This design was run with a modified .lib file in place of the original IHP SG13G2 PDK's. Gate delays, capacitances and power were changed (see the excerpt below), so these are not the results of the original IHP SG13G2. The PDK's .lef, .gds and wire RC files are unchanged.

===== config.mk =====
export PLATFORM = ihp-sg13g2
export DESIGN_NAME = bus_ack_ctrl_flat
export DESIGN_NICKNAME = d
export VERILOG_FILES = /design/src/rtl/bus_ack_ctrl_if.sv /design/src/rtl/bus_ack_ctrl.sv /design/src/flat_wrapper.sv
export SDC_FILE = /design/constraint.sdc
export NUM_CORES = 1
export LEC_CHECK = 0
export ABC_AREA = 1
export BUFFER_PORTS_ARGS = -buffer_cell sg13g2_buf_2
export CAP_MARGIN = 25
export CORE_UTILIZATION = 60
export DETAILED_ROUTE_END_ITERATION = 10
export LIB_FILES = /design/modified/sg13g2_stdcell_typ_1p20V_25C.lib
export PLACE_DENSITY = 0.88
export SYNTH_ARGS = -nofsm -noshare
export SYNTH_HDL_FRONTEND = slang
export SYNTH_SLANG_ARGS = --single-unit
export TNS_END_PERCENT = 100

===== constraint.sdc =====
create_clock -name cpu_clk -period 1.8 [get_ports cpu_clk]
set_input_delay 0.09 -clock cpu_clk [delete_from_list [all_inputs] [get_ports cpu_clk]]
set_output_delay 0.09 -clock cpu_clk [all_outputs]
set_load 0.005 [all_outputs]

===== src/rtl/bus_ack_ctrl_if.sv =====
// ---------------------------------------------------------------------------
// bus_ack_ctrl_if
// Bundles the 68000-side bus-cycle signals seen by the cycle-termination stage.
//   as, uds, lds         address / data strobes, active low
//   fc[2:0]              function code (3'b111 = interrupt acknowledge)
//   ram_select1/2        RAM bank selects from the decoder, active low
//   rom_select           ROM select from the decoder, active low
//   single_step          high = hold every cycle until a step press
//   step_btn             raw front-panel step pushbutton, active high
//   dtack, berr, vpa     cycle terminations back to the CPU, active low
// Modports:
//   slave  - the termination controller (consumes strobes, drives acks)
//   master - the CPU/decoder side (drives strobes, observes acks)
// ---------------------------------------------------------------------------
interface bus_ack_ctrl_if;
    logic       as;
    logic       uds;
    logic       lds;
    logic [2:0] fc;
    logic       ram_select1;
    logic       ram_select2;
    logic       rom_select;
    logic       single_step;
    logic       step_btn;
    logic       dtack;
    logic       berr;
    logic       vpa;

    modport slave (
        input  as, uds, lds, fc,
        input  ram_select1, ram_select2, rom_select,
        input  single_step, step_btn,
        output dtack, berr, vpa
    );

    modport master (
        output as, uds, lds, fc,
        output ram_select1, ram_select2, rom_select,
        output single_step, step_btn,
        input  dtack, berr, vpa
    );
endinterface


===== src/rtl/bus_ack_ctrl.sv =====
// ---------------------------------------------------------------------------
// bus_ack_ctrl
// 68000 bus-cycle termination stage sitting behind the address decoder.
// Adds per-device wait states before DTACK, a watchdog that raises BERR on
// unmapped or hung cycles, autovectored IACK via VPA, and a single-step hold
// for front-panel debugging.
// Ports:
//   cpu_clk  in  CPU clock, all state on the rising edge
//   reset    in  asynchronous active-high reset
//   bus      slave modport of bus_ack_ctrl_if (strobes in, dtack/berr/vpa out)
// All outputs are registered and idle high.
// ---------------------------------------------------------------------------
module bus_ack_ctrl #(
    parameter int ROM_WAIT     = 2,
    parameter int RAM_WAIT     = 0,
    parameter int BERR_TIMEOUT = 64,
    parameter int CNT_W        = 8
) (
    input  logic           cpu_clk,
    input  logic           reset,
    bus_ack_ctrl_if.slave  bus
);

    typedef enum logic [2:0] {
        ST_IDLE,
        ST_WAIT,
        ST_STEP_HOLD,
        ST_ACK,
        ST_BERR,
        ST_IACK
    } state_t;

    state_t             state_q;
    logic [CNT_W-1:0]   wait_q;
    logic [CNT_W-1:0]   wd_q;
    logic [CNT_W-1:0]   wd_d;
    logic               mapped_q;   // cycle has a device that will eventually DTACK
    logic               armed_q;    // an IDLE edge with as high has been seen
    logic               dtack_q;
    logic               berr_q;
    logic               vpa_q;

    logic               step_sync1_q;
    logic               step_sync2_q;
    logic               step_prev_q;
    logic               step_pulse;
    logic               cycle_start;

    // Step button synchronizer and rising-edge detector.
    always_ff @(posedge cpu_clk or posedge reset) begin
        if (reset) begin
            step_sync1_q <= 1'b0;
            step_sync2_q <= 1'b0;
            step_prev_q  <= 1'b0;
        end else begin
            step_sync1_q <= bus.step_btn;
            step_sync2_q <= step_sync1_q;
            step_prev_q  <= step_sync2_q;
        end
    end

    assign step_pulse  = step_sync2_q & ~step_prev_q;

    // IACK cycles may run with both data strobes high, so fc alone also starts.
    assign cycle_start = ~bus.as & (~bus.uds | ~bus.lds | (bus.fc == 3'b111));

    // Watchdog saturates at all-ones so a very long hold can never wrap it.
    assign wd_d = (wd_q == {CNT_W{1'b1}}) ? wd_q : wd_q + 1'b1;

    always_ff @(posedge cpu_clk or posedge reset) begin
        if (reset) begin
            state_q  <= ST_IDLE;
            wait_q   <= '0;
            wd_q     <= '0;
            mapped_q <= 1'b0;
            armed_q  <= 1'b1;
            dtack_q  <= 1'b1;
            berr_q   <= 1'b1;
            vpa_q    <= 1'b1;
        end else begin
            case (state_q)
                ST_IDLE: begin
                    dtack_q <= 1'b1;
                    berr_q  <= 1'b1;
                    vpa_q   <= 1'b1;
                    if (bus.as) begin
                        armed_q <= 1'b1;
                    end else if (armed_q && cycle_start) begin
                        wd_q <= '0;
                        if (bus.fc == 3'b111) begin
                            state_q <= ST_IACK;
                        end else if (!bus.rom_select) begin
                            wait_q   <= CNT_W'(ROM_WAIT);
                            mapped_q <= 1'b1;
                            state_q  <= ST_WAIT;
                        end else if (!bus.ram_select1 || !bus.ram_select2) begin
                            wait_q   <= CNT_W'(RAM_WAIT);
                            mapped_q <= 1'b1;
                            state_q  <= ST_WAIT;
                        end else begin
                            // Unmapped: nothing will answer, only the watchdog ends it.
                            wait_q   <= '0;
                            mapped_q <= 1'b0;
                            state_q  <= ST_WAIT;
                        end
                    end
                end

                ST_WAIT: begin
                    if (bus.as) begin
                        armed_q <= 1'b0;
                        state_q <= ST_IDLE;
                    end else if (mapped_q && (wait_q == '0)) begin
                        // Checked before the watchdog so a same-cycle expiry acks.
                        if (bus.single_step) begin
                            state_q <= ST_STEP_HOLD;
                        end else begin
                            dtack_q <= 1'b0;
                            state_q <= ST_ACK;
                        end
                    end else begin
                        if (wait_q != '0) begin
                            wait_q <= wait_q - 1'b1;
                        end
                        wd_q <= wd_d;
                        if (wd_d >= CNT_W'(BERR_TIMEOUT)) begin
                            berr_q  <= 1'b0;
                            state_q <= ST_BERR;
                        end
                    end
                end

                ST_STEP_HOLD: begin
                    if (bus.as) begin
                        armed_q <= 1'b0;
                        state_q <= ST_IDLE;
                    end else if (step_pulse || !bus.single_step) begin
                        dtack_q <= 1'b0;
                        state_q <= ST_ACK;
                    end
                end

                ST_ACK: begin
                    if (bus.as) begin
                        dtack_q <= 1'b1;
                        armed_q <= 1'b0;
                        state_q <= ST_IDLE;
                    end
                end

                ST_BERR: begin
                    if (bus.as) begin
                        berr_q  <= 1'b1;
                        armed_q <= 1'b0;
                        state_q <= ST_IDLE;
                    end
                end

                ST_IACK: begin
                    if (bus.as) begin
                        vpa_q   <= 1'b1;
                        armed_q <= 1'b0;
                        state_q <= ST_IDLE;
                    end else begin
                        vpa_q <= 1'b0;
                    end
                end

                default: begin
                    dtack_q <= 1'b1;
                    berr_q  <= 1'b1;
                    vpa_q   <= 1'b1;
                    state_q <= ST_IDLE;
                end
            endcase
        end
    end

    assign bus.dtack = dtack_q;
    assign bus.berr  = berr_q;
    assign bus.vpa   = vpa_q;

endmodule


===== src/flat_wrapper.sv =====
// flat-port wrapper written by rule: the top's interface ports become plain ports
module bus_ack_ctrl_flat 
#(
    parameter int ROM_WAIT     = 2,
    parameter int RAM_WAIT     = 0,
    parameter int BERR_TIMEOUT = 64,
    parameter int CNT_W        = 8
)
  (cpu_clk, reset, bus_as, bus_uds, bus_lds, bus_fc, bus_ram_select1, bus_ram_select2, bus_rom_select, bus_single_step, bus_step_btn, bus_dtack, bus_berr, bus_vpa);
  bus_ack_ctrl_if bus_i ();
  input  logic cpu_clk;
  input  logic reset;
  input wire logic [$bits(bus_i.as)-1:0] bus_as;
  input wire logic [$bits(bus_i.uds)-1:0] bus_uds;
  input wire logic [$bits(bus_i.lds)-1:0] bus_lds;
  input wire logic [$bits(bus_i.fc)-1:0] bus_fc;
  input wire logic [$bits(bus_i.ram_select1)-1:0] bus_ram_select1;
  input wire logic [$bits(bus_i.ram_select2)-1:0] bus_ram_select2;
  input wire logic [$bits(bus_i.rom_select)-1:0] bus_rom_select;
  input wire logic [$bits(bus_i.single_step)-1:0] bus_single_step;
  input wire logic [$bits(bus_i.step_btn)-1:0] bus_step_btn;
  output wire logic [$bits(bus_i.dtack)-1:0] bus_dtack;
  output wire logic [$bits(bus_i.berr)-1:0] bus_berr;
  output wire logic [$bits(bus_i.vpa)-1:0] bus_vpa;
  assign bus_i.as = bus_as;
  assign bus_i.uds = bus_uds;
  assign bus_i.lds = bus_lds;
  assign bus_i.fc = bus_fc;
  assign bus_i.ram_select1 = bus_ram_select1;
  assign bus_i.ram_select2 = bus_ram_select2;
  assign bus_i.rom_select = bus_rom_select;
  assign bus_i.single_step = bus_single_step;
  assign bus_i.step_btn = bus_step_btn;
  assign bus_dtack = bus_i.dtack;
  assign bus_berr = bus_i.berr;
  assign bus_vpa = bus_i.vpa;
  bus_ack_ctrl #(.ROM_WAIT(ROM_WAIT), .RAM_WAIT(RAM_WAIT), .BERR_TIMEOUT(BERR_TIMEOUT), .CNT_W(CNT_W)) u_core (.cpu_clk(cpu_clk), .reset(reset), .bus(bus_i));
endmodule

===== ihp-sg13g2_excerpts/config.mk =====
# Excerpt of ihp-sg13g2/config.mk
# A value set with ?= is a default, which the design's own settings replace.
export DONT_USE_CELLS += \
sg13g2_lgcp_1 \
sg13g2_sighold \
sg13g2_slgcp_1 \
sg13g2_dfrbp_2
export CORE_MARGIN ?= 17.5
export PLACE_DENSITY ?= 0.65
export MIN_ROUTING_LAYER    ?= Metal2
export MAX_ROUTING_LAYER    ?= Metal5

===== ihp-sg13g2_excerpts/tech.lef =====
# Excerpt of ihp-sg13g2/lef/sg13g2_tech.lef
LAYER Metal1
  TYPE ROUTING ;
  DIRECTION HORIZONTAL ;
  PITCH 0.42 ;
  WIDTH 0.16 ;
END Metal1
LAYER Metal2
  TYPE ROUTING ;
  DIRECTION VERTICAL ;
  PITCH 0.48 ;
  WIDTH 0.20 ;
END Metal2
LAYER Metal3
  TYPE ROUTING ;
  DIRECTION HORIZONTAL ;
  PITCH 0.42 ;
  WIDTH 0.20 ;
END Metal3
LAYER Metal4
  TYPE ROUTING ;
  DIRECTION VERTICAL ;
  PITCH 0.48 ;
  WIDTH 0.20 ;
END Metal4
LAYER Metal5
  TYPE ROUTING ;
  DIRECTION HORIZONTAL ;
  PITCH 0.42 ;
  WIDTH 0.20 ;
END Metal5
# Excerpt of ihp-sg13g2/lef/sg13g2_stdcell.lef
SITE CoreSite
  CLASS CORE ;
  SIZE 0.48 BY 3.78 ;
END CoreSite

===== ihp-sg13g2_excerpts/setRC.tcl =====
# Excerpt of ihp-sg13g2/setRC.tcl
# Resistance in kohm and capacitance in pF, per um of wire. Final timing uses extracted values instead.
set_layer_rc -layer Metal2 -resistance 2.53519E-03 -capacitance 1.69121E-04
set_layer_rc -layer Metal3 -resistance 1.54329E-03 -capacitance 1.82832E-04
set_layer_rc -layer Metal4 -resistance 6.31424E-04 -capacitance 1.66454E-04
set_layer_rc -layer Metal5 -resistance 6.84051E-04 -capacitance 8.57431E-05
set_wire_rc -signal -resistance 2.07259E-03 -capacitance 1.73072E-04
set_wire_rc -clock -resistance 2.48603E-03 -capacitance 1.44812E-04

===== ihp-sg13g2_excerpts/modified/cells.lib =====
/* Modified .lib (not the original IHP SG13G2 values) */
/* An excerpt, not the whole library; the values are the modified ones that the flow read. Cells:
   for some kinds of gate, the type with the most instances after synthesis of the first run. Some
   cells of the worst setup path after layout of the first run are included. Some of that path's
   arcs have their delay table, with only the index points near the path's slews and loads. The
   other tables are samples, cut to their first index points. Everything else is left out. */
/* /design/modified/sg13g2_stdcell_typ_1p20V_25C.lib (modified) */
library (sg13g2_stdcell_typ_1p20V_25C) {
  delay_model : table_lookup;
  capacitive_load_unit (1,pf);
  leakage_power_unit : "1pW";
  time_unit : "1ns";
  voltage_unit : "1V";
  input_threshold_pct_fall : 50;
  input_threshold_pct_rise : 50;
  nom_voltage : 1.2;
  output_threshold_pct_fall : 50;
  output_threshold_pct_rise : 50;
  slew_lower_threshold_pct_fall : 20;
  slew_lower_threshold_pct_rise : 20;
  slew_upper_threshold_pct_fall : 80;
  slew_upper_threshold_pct_rise : 80;
  power_lut_template (POWER_7x7ds1) {
    variable_1 : input_transition_time;
    variable_2 : total_output_net_capacitance;
  }
  lu_table_template (TIMING_DELAY_7x7ds1) {
    variable_1 : input_net_transition;
    variable_2 : total_output_net_capacitance;
  }
  power_lut_template (passive_POWER_7x1ds1) {
    variable_1 : input_transition_time;
  }
  cell (sg13g2_a21oi_1) {
    area : 9.072;
    cell_leakage_power : 120.201;
    pin (Y) {
      direction : "output";
      function : "!((A1*A2)+B1)";
      timing () {
        related_pin : "A1";
        timing_sense : negative_unate;
        timing_type : combinational;
        cell_rise (TIMING_DELAY_7x7ds1) {
          index_1 ("0.0186, 0.0966");
          index_2 ("0.001, 0.0234, 0.039");
          values ( \
            "0.0379973, 0.144749, 0.217676", \
            "0.0588447, 0.171041, 0.244311" \
          );
        }
      }
      internal_power () {
        related_pin : "B1";
        rise_power (POWER_7x7ds1) {
          index_1 ("0.0186, 0.0966");
          index_2 ("0.001, 0.0234, 0.039");
          values ( \
            "0.00216068, 0.00259179, 0.00255202", \
            "0.00210341, 0.00235201, 0.00239829" \
          );
        }
      }
    }
    pin (A1) {
      direction : "input";
      capacitance : 0.00244128;
    }
    pin (A2) {
      direction : "input";
      capacitance : 0.00247009;
    }
    pin (B1) {
      direction : "input";
      capacitance : 0.00233141;
    }
  }
  cell (sg13g2_and3_1) {
    area : 12.7008;
    cell_leakage_power : 214.127;
    pin (X) {
      direction : "output";
      function : "(A*B*C)";
      timing () {
        related_pin : "A";
        timing_sense : positive_unate;
        timing_type : combinational;
        cell_rise (TIMING_DELAY_7x7ds1) {
          index_1 ("0.0186, 0.0966");
          index_2 ("0.001, 0.0234, 0.039");
          values ( \
            "0.0611323, 0.112545, 0.14244", \
            "0.082756, 0.134516, 0.164607" \
          );
        }
      }
    }
    pin (A) {
      direction : "input";
      capacitance : 0.00207929;
    }
    pin (B) {
      direction : "input";
      capacitance : 0.00206182;
    }
    pin (C) {
      direction : "input";
      capacitance : 0.00206843;
    }
  }
  cell (sg13g2_buf_1) {
    area : 7.2576;
    pin (X) {
      direction : "output";
      function : "A";
      timing () {
        related_pin : "A";
        timing_sense : positive_unate;
        timing_type : combinational;
        cell_rise (TIMING_DELAY_7x7ds1) {
          index_1 ("0.0186, 0.0966, 0.174");
          index_2 ("0.0234, 0.039, 0.0648");
          values ( \
            "0.12454, 0.171602, 0.249285", \
            "0.161166, 0.208305, 0.285865", \
            "0.184441, 0.23149, 0.309181" \
          );
        }
      }
    }
    pin (A) {
      direction : "input";
      capacitance : 0.00215022;
    }
  }
  cell (sg13g2_buf_4) {
    area : 14.5152;
    cell_leakage_power : 354.222;
    pin (X) {
      direction : "output";
      function : "A";
    }
    pin (A) {
      direction : "input";
      capacitance : 0.00351704;
    }
  }
  cell (sg13g2_dfrbpq_1) {
    area : 48.9888;
    cell_leakage_power : 444.149;
    pin (Q) {
      direction : "output";
      function : "IQ";
      timing () {
        related_pin : "CLK";
        timing_sense : non_unate;
        timing_type : rising_edge;
        cell_fall (TIMING_DELAY_7x7ds1) {
          index_1 ("0.0186, 0.0966");
          index_2 ("0.001, 0.0234");
          values ( \
            "0.104914, 0.1422", \
            "0.130488, 0.16786" \
          );
        }
      }
    }
    pin (CLK) {
      direction : "input";
      capacitance : 0.00229883;
      internal_power () {
        rise_power (passive_POWER_7x1ds1) {
          index_1 ("0.0186, 0.0966");
          values ( \
            "0.00729089, 0.00703593" \
          );
        }
      }
    }
    pin (D) {
      direction : "input";
      capacitance : 0.00117828;
    }
    pin (RESET_B) {
      direction : "input";
      capacitance : 0.00422193;
    }
    ff (IQ,IQN) {
      clear : "RESET_B'";
      clocked_on : "CLK";
      next_state : "D";
    }
  }
  cell (sg13g2_inv_1) {
    area : 5.4432;
    cell_leakage_power : 119.076;
    pin (Y) {
      direction : "output";
      function : "!(A)";
      timing () {
        related_pin : "A";
        timing_sense : negative_unate;
        timing_type : combinational;
        cell_rise (TIMING_DELAY_7x7ds1) {
          index_1 ("0.0186, 0.0966");
          index_2 ("0.001, 0.0234, 0.039");
          values ( \
            "0.0135727, 0.056032, 0.0845704", \
            "0.02629, 0.0840701, 0.113746" \
          );
        }
      }
    }
    pin (A) {
      direction : "input";
      capacitance : 0.00243733;
    }
  }
  cell (sg13g2_nand2_1) {
    area : 7.2576;
    cell_leakage_power : 73.121;
    pin (Y) {
      direction : "output";
      function : "!(A*B)";
      timing () {
        related_pin : "A";
        timing_sense : negative_unate;
        timing_type : combinational;
        cell_fall (TIMING_DELAY_7x7ds1) {
          index_1 ("0.0966, 0.174");
          index_2 ("0.001, 0.0234, 0.039");
          values ( \
            "0.0418156, 0.130823, 0.18184", \
            "0.0519604, 0.158946, 0.21345" \
          );
        }
      }
      internal_power () {
        related_pin : "B";
        rise_power (POWER_7x7ds1) {
          index_1 ("0.0186, 0.0966, 0.174");
          index_2 ("0.001, 0.0234, 0.039");
          values ( \
            "0.0012468, 0.0013411, 0.00132532", \
            "0.00114929, 0.00125409, 0.00125741", \
            "0.00122365, 0.00121467, 0.00123839" \
          );
        }
      }
    }
    pin (A) {
      direction : "input";
      capacitance : 0.00279935;
    }
    pin (B) {
      direction : "input";
      capacitance : 0.00288878;
    }
  }
  cell (sg13g2_nor2_1) {
    area : 7.2576;
    cell_leakage_power : 119.41;
    pin (Y) {
      direction : "output";
      function : "!(A+B)";
    }
    pin (A) {
      direction : "input";
      capacitance : 0.00237173;
    }
    pin (B) {
      direction : "input";
      capacitance : 0.00227687;
    }
  }
  cell (sg13g2_nor4_2) {
    area : 21.7728;
    pin (Y) {
      direction : "output";
      function : "!(A+B+C+D)";
      timing () {
        related_pin : "D";
        timing_sense : negative_unate;
        timing_type : combinational;
        cell_rise (TIMING_DELAY_7x7ds1) {
          index_1 ("0.174, 0.3294, 0.6408");
          index_2 ("0.001, 0.0468");
          values ( \
            "0.0845721, 0.318197", \
            "0.104821, 0.364816", \
            "0.134542, 0.448165" \
          );
        }
      }
    }
    pin (A) {
      direction : "input";
      capacitance : 0.00449193;
    }
    pin (B) {
      direction : "input";
      capacitance : 0.00445938;
    }
    pin (C) {
      direction : "input";
      capacitance : 0.00442421;
    }
    pin (D) {
      direction : "input";
      capacitance : 0.0043165;
    }
  }
  cell (sg13g2_o21ai_1) {
    area : 9.072;
    cell_leakage_power : 206.423;
    pin (Y) {
      direction : "output";
      function : "!((A1+A2)*B1)";
      timing () {
        related_pin : "A1";
        timing_sense : negative_unate;
        timing_type : combinational;
        cell_rise (TIMING_DELAY_7x7ds1) {
          index_1 ("0.0186, 0.0966, 0.174");
          index_2 ("0.001, 0.0234");
          values ( \
            "0.0668415, 0.223627", \
            "0.0953483, 0.256032", \
            "0.113884, 0.283765" \
          );
        }
      }
    }
    pin (A1) {
      direction : "input";
      capacitance : 0.00269724;
    }
    pin (A2) {
      direction : "input";
      capacitance : 0.00267248;
    }
    pin (B1) {
      direction : "input";
      capacitance : 0.0025677;
    }
  }
  cell (sg13g2_xnor2_1) {
    area : 14.5152;
    cell_leakage_power : 253.197;
    pin (Y) {
      direction : "output";
      function : "!(A^B)";
      timing () {
        related_pin : "A";
        timing_sense : non_unate;
        timing_type : combinational;
        cell_rise (TIMING_DELAY_7x7ds1) {
          index_1 ("0.0186, 0.0966, 0.174");
          index_2 ("0.001, 0.0234, 0.039");
          values ( \
            "0.0614676, 0.210649, 0.312272", \
            "0.0925897, 0.246999, 0.349033", \
            "0.111923, 0.278395, 0.381311" \
          );
        }
      }
    }
    pin (A) {
      direction : "input";
      capacitance : 0.00477852;
    }
    pin (B) {
      direction : "input";
      capacitance : 0.00432506;
    }
  }
}

Results with the modified .lib:
## Yosys cells after proc, flatten, opt, wreduce, memory -nomap -nowiden

Cells that the tools add are included.
W data, S select, Z words.

| storage, ports and cells | value |
|---|---|
| memories kept | 0 |
| ROM bits | 0 |
| register bits after elaboration | 27 |
| memory bits (writable) | 0 |
| latch bits | 0 |

| cells by class | value |
|---|---|
| eq/ne operators | 25 |
| div/mod/pow operators | 0 |
| mux-type cells | 42 |
| order comparisons | 1 |
| multipliers | 0 |
| $add $sub $neg | 2 |
| shifts and indexed selects | 0 |
| bitwise operators | 11 |
| reduce and logical (&&, ||, !) cells | 24 |

Operators with widths:

| cell | number |
|---|---|
| $mux W8 | 11 |
| $pmux W8 S2 | 2 |
| $mux W3 | 9 |
| $ne A2 B2 Y1 const B | 9 |
| $reduce_and A5 Y1 | 3 |
| $mux W1 | 14 |
| $ne A2 B1 Y1 const B | 7 |
| $reduce_and A7 Y1 | 2 |
| $pmux W3 S4 | 1 |
| $eq A3 B3 Y1 const B | 3 |
| $add A8 B1 Y8 const B | 1 |
| $eq A8 B8 Y1 const B | 1 |
| $ge A8 B7 Y1 const B | 1 |
| $logic_not A8 Y1 | 1 |
| $reduce_bool A8 Y1 | 1 |
| $sub A8 B1 Y8 const B | 1 |
| $not A1 Y1 | 7 |
| $eq A3 B2 Y1 const B | 2 |
| $reduce_or A3 Y1 | 2 |
| $reduce_or A5 Y1 | 1 |
| $ne A4 B2 Y1 const B | 1 |
| $pmux W1 S2 | 2 |
| $pmux W1 S4 | 1 |
| $reduce_and A4 Y1 | 1 |
| other kinds (14) | 21 |

## Depth between registers and ports, before layout

Gate-level depths: netlist of the first run.

| logic depth | value |
|---|---|
| word-level depth | 8 |
| depth in mapped cells | 10 |
| depth with buffers taken out | 10 |

## Worst setup path after synthesis of the first run

Ideal clock, no wire load.

| timing path | value |
|---|---|
| kind | reg2reg |
| from | register u_core.wait_q[0] |
| to | register u_core.wd_q[6] |
| required time | 1713 ps |
| arrival | 769 ps |
| path slack | 944 ps |
| setup time | 87 ps |
| path buffers | 1 |
| cell stages (with the launch flop) | 9 |
| cell sequence | dfrbpq_1 nor2_2 nand4_1 nor4_2 nand3_1 buf_4 nand2_2 nand2_1 o21ai_1 |

| between the ends | value |
|---|---|
| cells in the longest elaborated chain, start to end | 4 |

Ends and longest elaborated chain:

| item | RTL line | RTL |
|---|---|---|
| start: declaration | bus_ack_ctrl.sv:34 | `logic [CNT_W-1:0] wait_q;` |
| start signal: assignment | bus_ack_ctrl.sv:93 | `wait_q <= CNT_W'(ROM_WAIT);` |
| start signal: assignment | bus_ack_ctrl.sv:97 | `wait_q <= CNT_W'(RAM_WAIT);` |
| start signal: assignment | bus_ack_ctrl.sv:123 | `wait_q <= wait_q - 1'b1;` |
| $logic_not A8 Y1 | bus_ack_ctrl.sv:113 | `end else if (mapped_q && (wait_q == '0)) begin` |
| $logic_and A1 B1 Y1 | bus_ack_ctrl.sv:113 |  |
| $ne A2 B2 Y1 (no source line) | -- |  |
| $reduce_and A5 Y1 (no source line) | -- |  |
| end signal: assignment | bus_ack_ctrl.sv:125 | `wd_q <= wd_d;` |
| end: declaration | bus_ack_ctrl.sv:35 | `logic [CNT_W-1:0] wd_q;` |

No other way between the ends.
A chain may end at the register's enable or synchronous reset.

## Final worst setup path of the first run

| timing path | value |
|---|---|
| from | register u_core.wait_q[0] |
| to | register u_core.wd_q[1] |

Same word-level chain as after synthesis.

## Use of the excerpt's cells after synthesis of the first run

Instances and area:

| cell type | number | area of all instances (um2) |
|---|---|---|
| nand2_1 | 58 | 420.9 |
| dfrbpq_1 | 27 | 1322.7 |
| inv_1 | 24 | 130.6 |
| a21oi_1 | 22 | 199.6 |
| nor2_1 | 21 | 152.4 |
| o21ai_1 | 9 | 81.6 |
| xnor2_1 | 3 | 43.5 |
| nor4_2 | 1 | 21.8 |
| buf_4 | 1 | 14.5 |
| and3_1 | 1 | 12.7 |
| buf_1 | 1 | 7.3 |
| types not in the excerpt (11) | 44 | 419.1 |
| all cells | 212 | 2826.8 |

## Worst setup path after layout of the first run, arc by arc

Extracted parasitics: loads include the wires, and delays are computed at the effective capacitance, not at the whole load.

| start of the path | value |
|---|---|
| kind | reg2reg |
| launch clock arrival | 0.2191 ns |

Arcs:

| cell type | timing arc | transitions | wire delay to the input (ns) | slew at the input (ns) | output load (pF) | arc delay (ns) | output arrival (ns) |
|---|---|---|---|---|---|---|---|
| dfrbpq_1 | CLK->Q | rise->fall | 0.0000 | 0.0743 | 0.0159 | 0.1479 | 0.3670 |
| nor2_2 | A->Y | fall->rise | 0.0002 | 0.0387 | 0.0160 | 0.0739 | 0.4412 |
| nand4_1 | A->Y | rise->fall | 0.0002 | 0.0665 | 0.0211 | 0.1879 | 0.6292 |
| nor4_2 | D->Y | fall->rise | 0.0002 | 0.2035 | 0.0150 | 0.1616 | 0.7910 |
| nand3_1 | A->Y | rise->fall | 0.0002 | 0.1597 | 0.0360 | 0.2544 | 1.0455 |
| nand2_2 | A->Y | fall->rise | 0.0006 | 0.2496 | 0.0180 | 0.0816 | 1.1278 |
| buf_1 | A->X | rise->rise | 0.0001 | 0.0665 | 0.0235 | 0.1472 | 1.2750 |
| nand2_1 | A->Y | rise->fall | 0.0002 | 0.1102 | 0.0041 | 0.0563 | 1.3316 |
| nand2_1 | B->Y | fall->rise | 0.0000 | 0.0400 | 0.0027 | 0.0307 | 1.3623 |

| at the end point | value |
|---|---|
| arrival | 1.3623 ns |
| required time | 1.9397 ns |
| path slack | 0.5775 ns |

Results with the modified .lib:
==> summary.txt, run 1 <==
Layout
  – Share of post-route cells with drive strength above 1: 0.113
  – Area growth syn-to-layout: 7.89%
  – Nets: 252
  – Final-layout fill cell count: 216
  – Ant diodes: 0
  – Cell Count, Final, Fillers Out: 238

Yosys
  – Post-synth top area share: 0.468
  – Post-synthesis net count: approximately 230
  – Sequential share of the synthesized area: 0.468
  – Area of the mapped netlist: approximately 0.0028 sq mm
  – Most common library cells after synthesis: nand2_1, dfrbpq_1, inv_1, a21oi_1, nand3_1
  – Yosys cell types: 22
  – Top-count cell post-synth: nand2_1
  – Synth top area cells: dfrbpq_1, nand2_1, a21oi_1, nand3_1, nor2_1
  – Commonest register cell after synthesis: dfrbpq_1
  – FF+latch count, synth: 27
  – Ys Warns: 1
  – Syn Inst Count: approximately 210
  – Syn avg cell area: ~13 sq um
  – Cell taking the most area after synthesis: dfrbpq_1

Power
  – Worst VDD drop: 11.4 mV
  – Pwr dens: 484 mW/mm^2
  – Leak pwr: roughly 0.10 uW

Timing
  – Final TNS setup: 0 ns
  – RSZ-0062 raised after global routing: no
  – Min Tclk post-route: 1.22 ns
  – Fin crit share: 0.679
  – Clock skew: 0.00933 ns
  – Fin. max-slew vios: 0
  – Final-report hold violation count: 0
  – Slew @ Worst Pin: 0.250 ns
  – Slew HR: 0.900
  – Max frequency: between 800 and 900 MHz
  – Max-fanout violation count: 0
  – Setup Viol. Count Final: 0

Global route
  – Global-route wire length before repair: about 7.5 mm
  – Vias in the first global route: roughly 1300
  – Initial antenna violation count: 0
  – Pin count of the biggest net entering global routing: 9
  – Total grt overflow: 0
  – Total track usage: 0.0623

Worst setup path
  – Critical path class: flip-flop to flip-flop
  – Worst Setup Start Kind: flip-flop
  – Worst endpoint data arrival time: roughly 1.4 ns
  – Worst-path fanout max: 8
  – Critical Path End Type: flip-flop
  – Worst R2R Start: u_core.wait_q[0]
  – Crit path launch: u_core.wait_q[0]
  – Critical path data required time: between 1.5 and 2 ns

Floorplan
  – # rows: 17
  – Initial Util: 0.645
  – I/O Pins: 16
  – Die X: just over 100 um
  – Die extent in y: about 100 um
  – Die Footprint: about 0.011 sq mm
  – Placeable Area: about 0.0044 sq mm
  – Well Taps: 0

Clock network
  – Cts bufs inserted: 5
  – Clock Path Buffers: 2
  – CTS resizes: 0
  – CTS root buffer: buf_2
  – Worst-skew pair later-pin latency: ~0.22 ns
  – H-tree depth: 2
  – Register clock-pin slew on the reported worst setup and hold paths: around 0.07 ns
  – CTS tree: done
  – Clock Sinks: 27

Routing
  – Vias/cell: about 5.7
  – Post-DRT Antenna Nets: 0
  – Drt first pass iters: 5
  – Wire length per cell: ~18 um
  – Drt total wl: between 4 and 5 mm
  – DRC viols: 0
  – DR vias: 1358
  – Initial DRC Count: around 110

Run status
  – Status: complete, no violations

Min path
  – Min-delay src: bus_ram_select1
  – Hold Path Class: input pin to flip-flop

Placed design
  – Cells after DPL: ~230
  – Port Buffer Count: 15
  – Post-DP HPWL: 3.36 mm
  – Final GP Congestion: 0.458

Flow run
  – Max-Cap Viols: 0
routing by layer:
metal	part of all wire	GRT usage	routed length [um]	vias up
Metal5	0	0	0	-
Metal3	0.41	0.0882	1770	18
Metal2	0.57	0.172	2430	582
Metal1	-	-	-	758
Metal4	0.021	0	89	0
registers in the layout (all words and copies together), names as in the netlist:
register,cells
u_core.bus.berr,1
u_core.mapped_q,1
u_core.step_sync1_q,1
u_core.bus.vpa,1
u_core.bus.dtack,1
u_core.step_sync2_q,1
u_core.wd_q,8
u_core.state_q,3
u_core.step_prev_q,1
u_core.wait_q,8
u_core.armed_q,1
cell usage in the layout, fill, tap and decap left out:
cell type       n
nand2_1        58
dfrbpq_1       27
inv_1          25
nand3_1        22
a21oi_1        22
nor2_1         21
buf_2          20
o21ai_1         9
buf_1           7
nor3_1          4
nand4_1         3
xnor2_1         3
nand2b_1        3
xor2_1          2
nand2_2         2
nor2_2          2
inv_2           2
nor2b_1         2
nor4_2          1
and2_1          1
and3_1          1
dlygate4sd3_1   1
per-stage QoR:
| step | total power [uW] | instance area [sq um] | util | setup slack, ns | hold WS [ns] |
|---|---|---|---|---|---|
| 3_3_place_gp | 1300 | 2980 | 0.681 | 0.679 | 0.124 |
| 3_5_place_dp | 1330 | 2980 | 0.681 | 0.600 | 0.126 |
| 4_1_cts | 1480 | 3050 | 0.696 | 0.587 | 0.0433 |
| 5_1_grt | 1620 | 3050 | 0.696 | 0.405 | 0.0261 |
| 6_report | 1480 | 3050 | 0.696 | 0.577 | 0.0491 |
| 2_1_floorplan | 1180 | 2830 | - | 0.944 | 0.112 |
critical path: stages (launching register included):
cell and delay [ns]:
dfrbpq_1 0.15, nor2_2 0.07, nand4_1 0.19, nor4_2 0.16
nand3_1 0.25, nand2_2 0.08, buf_1 0.15, nand2_1 0.06
nand2_1 0.03
power breakdown:
group | total, uW | switching, uW | internal, uW
Clock | 152 | 107 | 45.0
Combinational | 587 | 391 | 196
Sequential | 736 | 76.2 | 660
cell families (layout without fill, tap and decap cells):
logic type | count (synthesis) | in the layout | share of synthesized area
AO/OA/AOI/OAI | 31 | 31 | 0.0995
XOR/XNOR | 5 | 5 | 0.0257
flip-flops | 27 | 27 | 0.468
AND/OR/NAND/NOR | 120 | 120 | 0.345
buffers and inverters | 29 | 55 | 0.0623
cell type report:
class	count	area (sq um)	area share
repair buffers	23	203	0.0666
clock inverters	1	5.44	0.00178
flip-flops and latches	27	1320	0.434
clock buffers	5	45.4	0.0149
multi-input cells	156	1330	0.435
inverters	26	145	0.0476
final timing paths:
| kind | to | slack (ns) | cells past startpoint |
|---|---|---|---|
| max in group asynchronous | u_core.wd_q[2] | 1.43 | 3 |
| min | u_core.mapped_q | 0.05 | 3 |
| max reg2reg | u_core.wd_q[1] | 0.58 | 8 |
| min reg2reg | u_core.step_prev_q | 0.14 | 0 |
| min in group asynchronous | u_core.wd_q[0] | 0.08 | 2 |
| max | u_core.wd_q[1] | 0.58 | 8 |
timing repair:
action / 4_1_cts / 5_1_grt
hold buffers: 1 / 0
setup buffers: 0 / 0
hold endpoints to repair: 1 / 0
Power figures use the tool's default switching activity.
==> inputs of run 2 (changes only) <==
Settings changed: CORE_UTILIZATION 60 to 53, PLACE_DENSITY 0.88 to 0.82.
Clock period 1.8 ns to 1.1 ns, I/O delays scaled along.
Results with the modified .lib:
==> summary.txt, run 2 (synthesized netlist as in run 1, its figures left out) <==
Run status
  – Status: complete, no violations

Routing
  – Drt total wl: 4.42 mm
  – DRT Metal2 WL: between 2 and 2.5 mm
  – Wire length per cell: around 18 um
  – DRC viols: 0
  – DR WL Metal3: roughly 1.9 mm
  – Initial DRC Count: 69
  – Post-DRT Antenna Nets: 0
  – DR vias: around 1400
  – Drt first pass iters: 4
  – WL Metal4: ~150 um
  – Vias/cell: 5.76

Layout
  – Area growth syn-to-layout: 10.8%
  – Most common cell after layout, fill and taps aside: nand2_1
  – Largest registers: u_core.wait_q (8), u_core.wd_q (8), u_core.state_q (3)
  – Ant diodes: 0
  – Nets: between 200 and 300
  – Final-layout fill cell count: between 200 and 300
  – Share of post-route cells with drive strength above 1: 0.123
  – Most frequent cells in the layout: nand2_1, dfrbpq_1, inv_1
  – Post-route cell area: about 0.0031 sq mm

Timing
  – Max frequency: 1020 MHz
  – Clock skew: ~0.0037 ns
  – RSZ-0062 raised after global routing: no
  – Fin. max-slew vios: 0
  – Slew HR: 0.897
  – Final TNS setup: 0 ns
  – Max-fanout violation count: 0
  – Final-report hold violation count: 0
  – Slew @ Worst Pin: roughly 0.26 ns
  – Final WS setup: roughly 0.12 ns
  – Setup Viol. Count Final: 0
  – Min Tclk post-route: about 1 ns
  – Fin crit share: 0.893

Worst setup path
  – Critical Path End Type: flip-flop
  – Critical path class: flip-flop to flip-flop
  – Worst endpoint data arrival time: 1.12 ns
  – Crit path largest cell delay: 0.17 ns
  – Worst Setup Start Kind: flip-flop
  – Worst path top cell family by delay: simple AND/OR/NAND/NOR gates
  – Critical Path, Cell by Cell: nor2_2 > nand4_1 > nor4_2 > buf_1 > buf_1 > nand3_1 > nand2b_1 > nand3_1 > nand2_1
  – Bufs and invs on worst path: 2
  – Critical path data required time: ~1.2 ns
  – Worst-path fanout max: 5
  – Slowest CP cell: nor4_2

Floorplan
  – Die Footprint: around 0.012 sq mm
  – Well Taps: 0
  – Placeable Area: about 0.0049 sq mm
  – # rows: 18
  – I/O Pins: 16
  – Initial Util: 0.573
  – Die extent in y: 108 um
  – Die X: ~110 um

Clock network
  – CTS root buffer: buf_4
  – Worst-skew pair later-pin latency: 0.21 ns
  – CTS tree: done
  – Register clock-pin slew on the reported worst setup and hold paths: about 0.050 ns
  – Clock Path Buffers: 2
  – Clock Sinks: 27
  – H-tree depth: 2
  – Cts bufs inserted: 5

Global route
  – Vias in the first global route: 1387
  – Total grt overflow: 0
  – Initial antenna violation count: 0
  – Global-route wire length before repair: 7.66 mm
  – Pin count of the biggest net entering global routing: 9
  – Total track usage: 0.0572

Power
  – Int Pwr: roughly 1600 uW
  – Pwr dens: ~800 mW/mm^2
  – Sw Pwr: about 1000 uW
  – Combinational share of power: 0.403
  – Sw frac: 0.381
  – Clock power share: 0.122
  – Leak pwr: roughly 0.13 uW
  – Reg power frac: 0.474
  – Worst VDD drop: between 20 and 25 mV

Flow run
  – Max-Cap Viols: 0

Placed design
  – Final GP Congestion: around 0.5
  – Post-DP HPWL: between 3 and 4 mm
  – Port Buffer Count: 15
  – Setup WS pre-CTS: between 0.15 and 0.2 ns
  – Area post-placement: roughly 0.003 sq mm

Min path
  – Hold Path Class: input pin to flip-flop
## run 2: tightest hold or removal path, stage by stage
cell and delay [ns]:
buf_2 0.05, and3_1 0.07, a21oi_1 0.04
## run 2: worst paths after layout
kind,from,to,slack (ns),cells past startpoint
worst max-delay path,u_core.wait_q[0],u_core.state_q[1],0.12,9
worst max register to register,u_core.wait_q[0],u_core.state_q[1],0.12,9
worst min-delay path,bus_ram_select1,u_core.mapped_q,0.04,3
worst min register to register,u_core.step_sync1_q,u_core.step_sync2_q,0.13,0
min in group asynchronous,reset,u_core.state_q[0],0.06,2
max in group asynchronous,reset,u_core.wait_q[3],0.77,3
## run 2: area by class of cell
cell class | instances | area (sq um) | area share
Multi-Input combinational cell | 156 | 1330 | 0.424
Clock inverter | 1 | 5.44 | 0.00174
Timing Repair Buffer | 29 | 258 | 0.0823
Clock buffer | 5 | 72.6 | 0.0232
Inverter | 26 | 145 | 0.0464
Sequential cell | 27 | 1320 | 0.422
## run 2: power by group through the flow
stage                     logic, uW  clock network (uW)  registers (uW)
after floorplan                 735                   0            1190
after global placement          951                   0            1220
after detailed placement        967                   0            1220
after CTS                       980                 333            1210
after global routing           1190                 374            1230
final                          1030                 313            1210
## run 2: through the flow
| step | hold WS (ns) | total power, uW | utilization | cells |
|---|---|---|---|---|
| after CTS | 0.0232 | 2530 | 0.627 | 240 |
| after detailed placement | 0.127 | 2190 | 0.608 | 233 |
| final | 0.0363 | 2560 | 0.635 | 244 |
| after floorplan | 0.0769 | 1920 | - | 212 |
| after global routing | 0.0111 | 2800 | 0.635 | 244 |
| after global placement | 0.125 | 2170 | 0.608 | 233 |
## run 2: metal layers
| layer | up-vias | part of all wire | global-route usage |
|---|---|---|---|
| Metal4 | 0 | 0.034 | 0 |
| Metal5 | - | 0 | 0 |
| Metal2 | 598 | 0.53 | 0.146 |
| Metal1 | 766 | - | - |
| Metal3 | 42 | 0.43 | 0.0902 |
## run 2: what timing repair did
item / CTS / global route
hold buffers: 1 / 0
gates resized for setup: 0 / 2
endpoints found under the hold margin: 1 / 0
setup endpoints to repair: 0 / 7
setup buffers: 0 / 4
==> inputs of run 3 (changes only) <==
==> constraint.sdc (replaced) <==
create_clock -name cpu_clk -period 1.1 [get_ports cpu_clk]
set_input_delay 0.165 -clock cpu_clk [delete_from_list [all_inputs] [get_ports cpu_clk]]
set_output_delay 0.165 -clock cpu_clk [all_outputs]
set_load 0.005 [all_outputs]
Results with the modified .lib:
==> summary.txt, run 3 (synthesized netlist as in run 1, its figures left out) <==
Worst setup path
  – Worst-path fanout max: 6
  – Critical Path End Type: flip-flop
  – Register-to-register setup slack: between 0.1 and 0.15 ns
  – Slowest CP cell: nor4_2
  – Critical path data required time: approximately 1.2 ns
  – End of the worst register-to-register path: u_core.wd_q[5]
  – Crit path launch: u_core.wait_q[0]
  – Worst endpoint data arrival time: around 1.1 ns
  – Critical Path, Cell by Cell: nor2_2 > nand4_1 > nor4_2 > nand3_1 > nand2_2 > buf_1 > nand2_1 > nand2_1
  – Critical path class: flip-flop to flip-flop
  – Top cell by count, worst path: nand2_1
  – Worst Setup Start Kind: flip-flop
  – Depth of the worst register-to-register path: 8
  – Worst R2R Start: u_core.wait_q[0]
  – Crit path largest cell delay: 0.15 ns

Timing
  – Final WS setup: between 0.1 and 0.15 ns
  – Final-report hold violation count: 0
  – Final hold slack: a little over 0.04 ns
  – Max frequency: ~1000 MHz
  – Setup Viol. Count Final: 0
  – Final TNS setup: 0 ns
  – Min Tclk post-route: approximately 0.96 ns
  – Fin crit share: 0.877
  – Slew @ Worst Pin: 0.254 ns
  – Clock skew: approximately 0.0044 ns
  – Slew HR: 0.899
  – RSZ-0062 raised after global routing: no
  – Max-fanout violation count: 0
  – Fin. max-slew vios: 0

Routing
  – Drt total wl: 4.35 mm
  – Wire length per cell: between 15 and 20 um
  – Initial DRC Count: 75
  – Drt first pass iters: 4
  – DR vias: 1400
  – Post-DRT Antenna Nets: 0
  – DRC viols: 0
  – Vias/cell: 5.83

Global route
  – Initial antenna violation count: 0
  – Vias in the first global route: around 1400
  – Global-route wire length before repair: between 7 and 8 mm
  – Total track usage: 0.0551
  – Total grt overflow: 0
  – Pin count of the biggest net entering global routing: 9

Placed design
  – Port Buffer Count: 15
  – Setup WS pre-CTS: 0.0580 ns
  – Post-DP HPWL: 3.39 mm
  – Final GP Congestion: slightly above 0.5
  – Area post-placement: 0.00300 sq mm

Floorplan
  – I/O Pins: 16
  – Well Taps: 0
  – # rows: 18
  – Initial Util: 0.573
  – Die Footprint: around 0.012 sq mm
  – Die extent in y: 108 um
  – Die X: ~110 um
  – Placeable Area: ~0.005 sq mm

Power
  – Worst VDD drop: 6.47 mV
  – Sw Pwr: 941 uW
  – Sw frac: 0.378
  – Clock power share: 0.126
  – Reg power frac: 0.487
  – Leak pwr: 0.141 uW
  – Pwr dens: 808 mW/mm^2
  – Combinational share of power: 0.387
  – Int Pwr: between 1500 and 2000 uW

Min path
  – Hold Path Class: input pin to flip-flop
  – Min-delay src: bus_step_btn
  – Hold Path Depth: 1
  – Hold Path Sink: u_core.step_sync1_q

Layout
  – Ant diodes: 0
  – Util after Layout: 0.625
  – Area growth syn-to-layout: 9.05%
  – Post-route cell area: around 0.0031 sq mm
  – Share of post-route cells with drive strength above 1: 0.113
  – Most common cell after layout, fill and taps aside: nand2_1
  – Nets: around 250
  – Most frequent cells in the layout: nand2_1, dfrbpq_1, inv_1
  – Largest registers: u_core.wait_q (8), u_core.wd_q (8), u_core.state_q (3)

Clock network
  – Worst-skew pair later-pin latency: 0.21 ns
  – H-tree depth: 2
  – Clock Path Buffers: 2
  – CTS tree: done
  – CTS root buffer: buf_4
  – Register clock-pin slew on the reported worst setup and hold paths: ~0.05 ns
  – Post-CTS Setup Bufs: 0
  – CTS Hold Bufs: 0
  – Cts bufs inserted: 5
  – CTS resizes: 0
  – Clock Sinks: 27

Run status
  – Status: complete, no violations

Flow run
  – Max-Cap Viols: 0
run 3: cell types whose count changed in the layout (fill, tap and decap cells not counted):
cell / change
buf_2: -2
buf_4: -1
dlygate4sd3_1: -1
run 3: worst max-delay path by stage:
stage	end	cells past startpoint	slack, ns
4_1_cts	u_core.wd_q[5]	8	0.14
3_5_place_dp	u_core.wait_q[6]	10	0.06
3_3_place_gp	u_core.wait_q[1]	10	0.07
2_1_floorplan	u_core.wd_q[6]	8	0.24
5_1_grt	u_core.wd_q[3]	8	0.003
6_report	u_core.wd_q[5]	8	0.14
run 3: final cells by class:
class | count | area, sq um
clock buffers | 5 | 72.6
clock inverters | 1 | 5.44
fillers | 257 | 1850
inverters | 26 | 145
multi-input cells | 156 | 1330
flip-flops and latches | 27 | 1320
repair buffers | 25 | 209
run 3: worst max-delay path, delay by kind of cell (launching register included):
kind / cells / cell delay (ns)
DFF: 1 / 0.14
and+or+nand+nor: 7 / 0.60
buffers and inverters: 1 / 0.15
run 3: metrics by stage:
step,cells,total power [uW]
2_1_floorplan,212,1920
3_3_place_gp,234,2170
3_5_place_dp,234,2180
4_1_cts,240,2510
5_1_grt,240,2730
6_report,240,2490
run 3: power groups by stage:
stage	sequential [uW]	clock, uW	combinational, uW
floorplan	1190	0	735
global route	1240	366	1120
CTS	1210	335	963
global placement	1220	0	949
finish	1210	313	964
detailed placement	1230	0	950
run 3: routing by layer:
| layer | vias to the layer above | global-route usage | part of all wire | wire length (um) |
|---|---|---|---|---|
| Metal1 | 762 | - | - | - |
| Metal2 | 625 | 0.143 | 0.54 | 2360 |
| Metal3 | 13 | 0.0854 | 0.44 | 1900 |
| Metal4 | 0 | 0 | 0.020 | 88 |
| Metal5 | - | 0 | 0 | 0 |
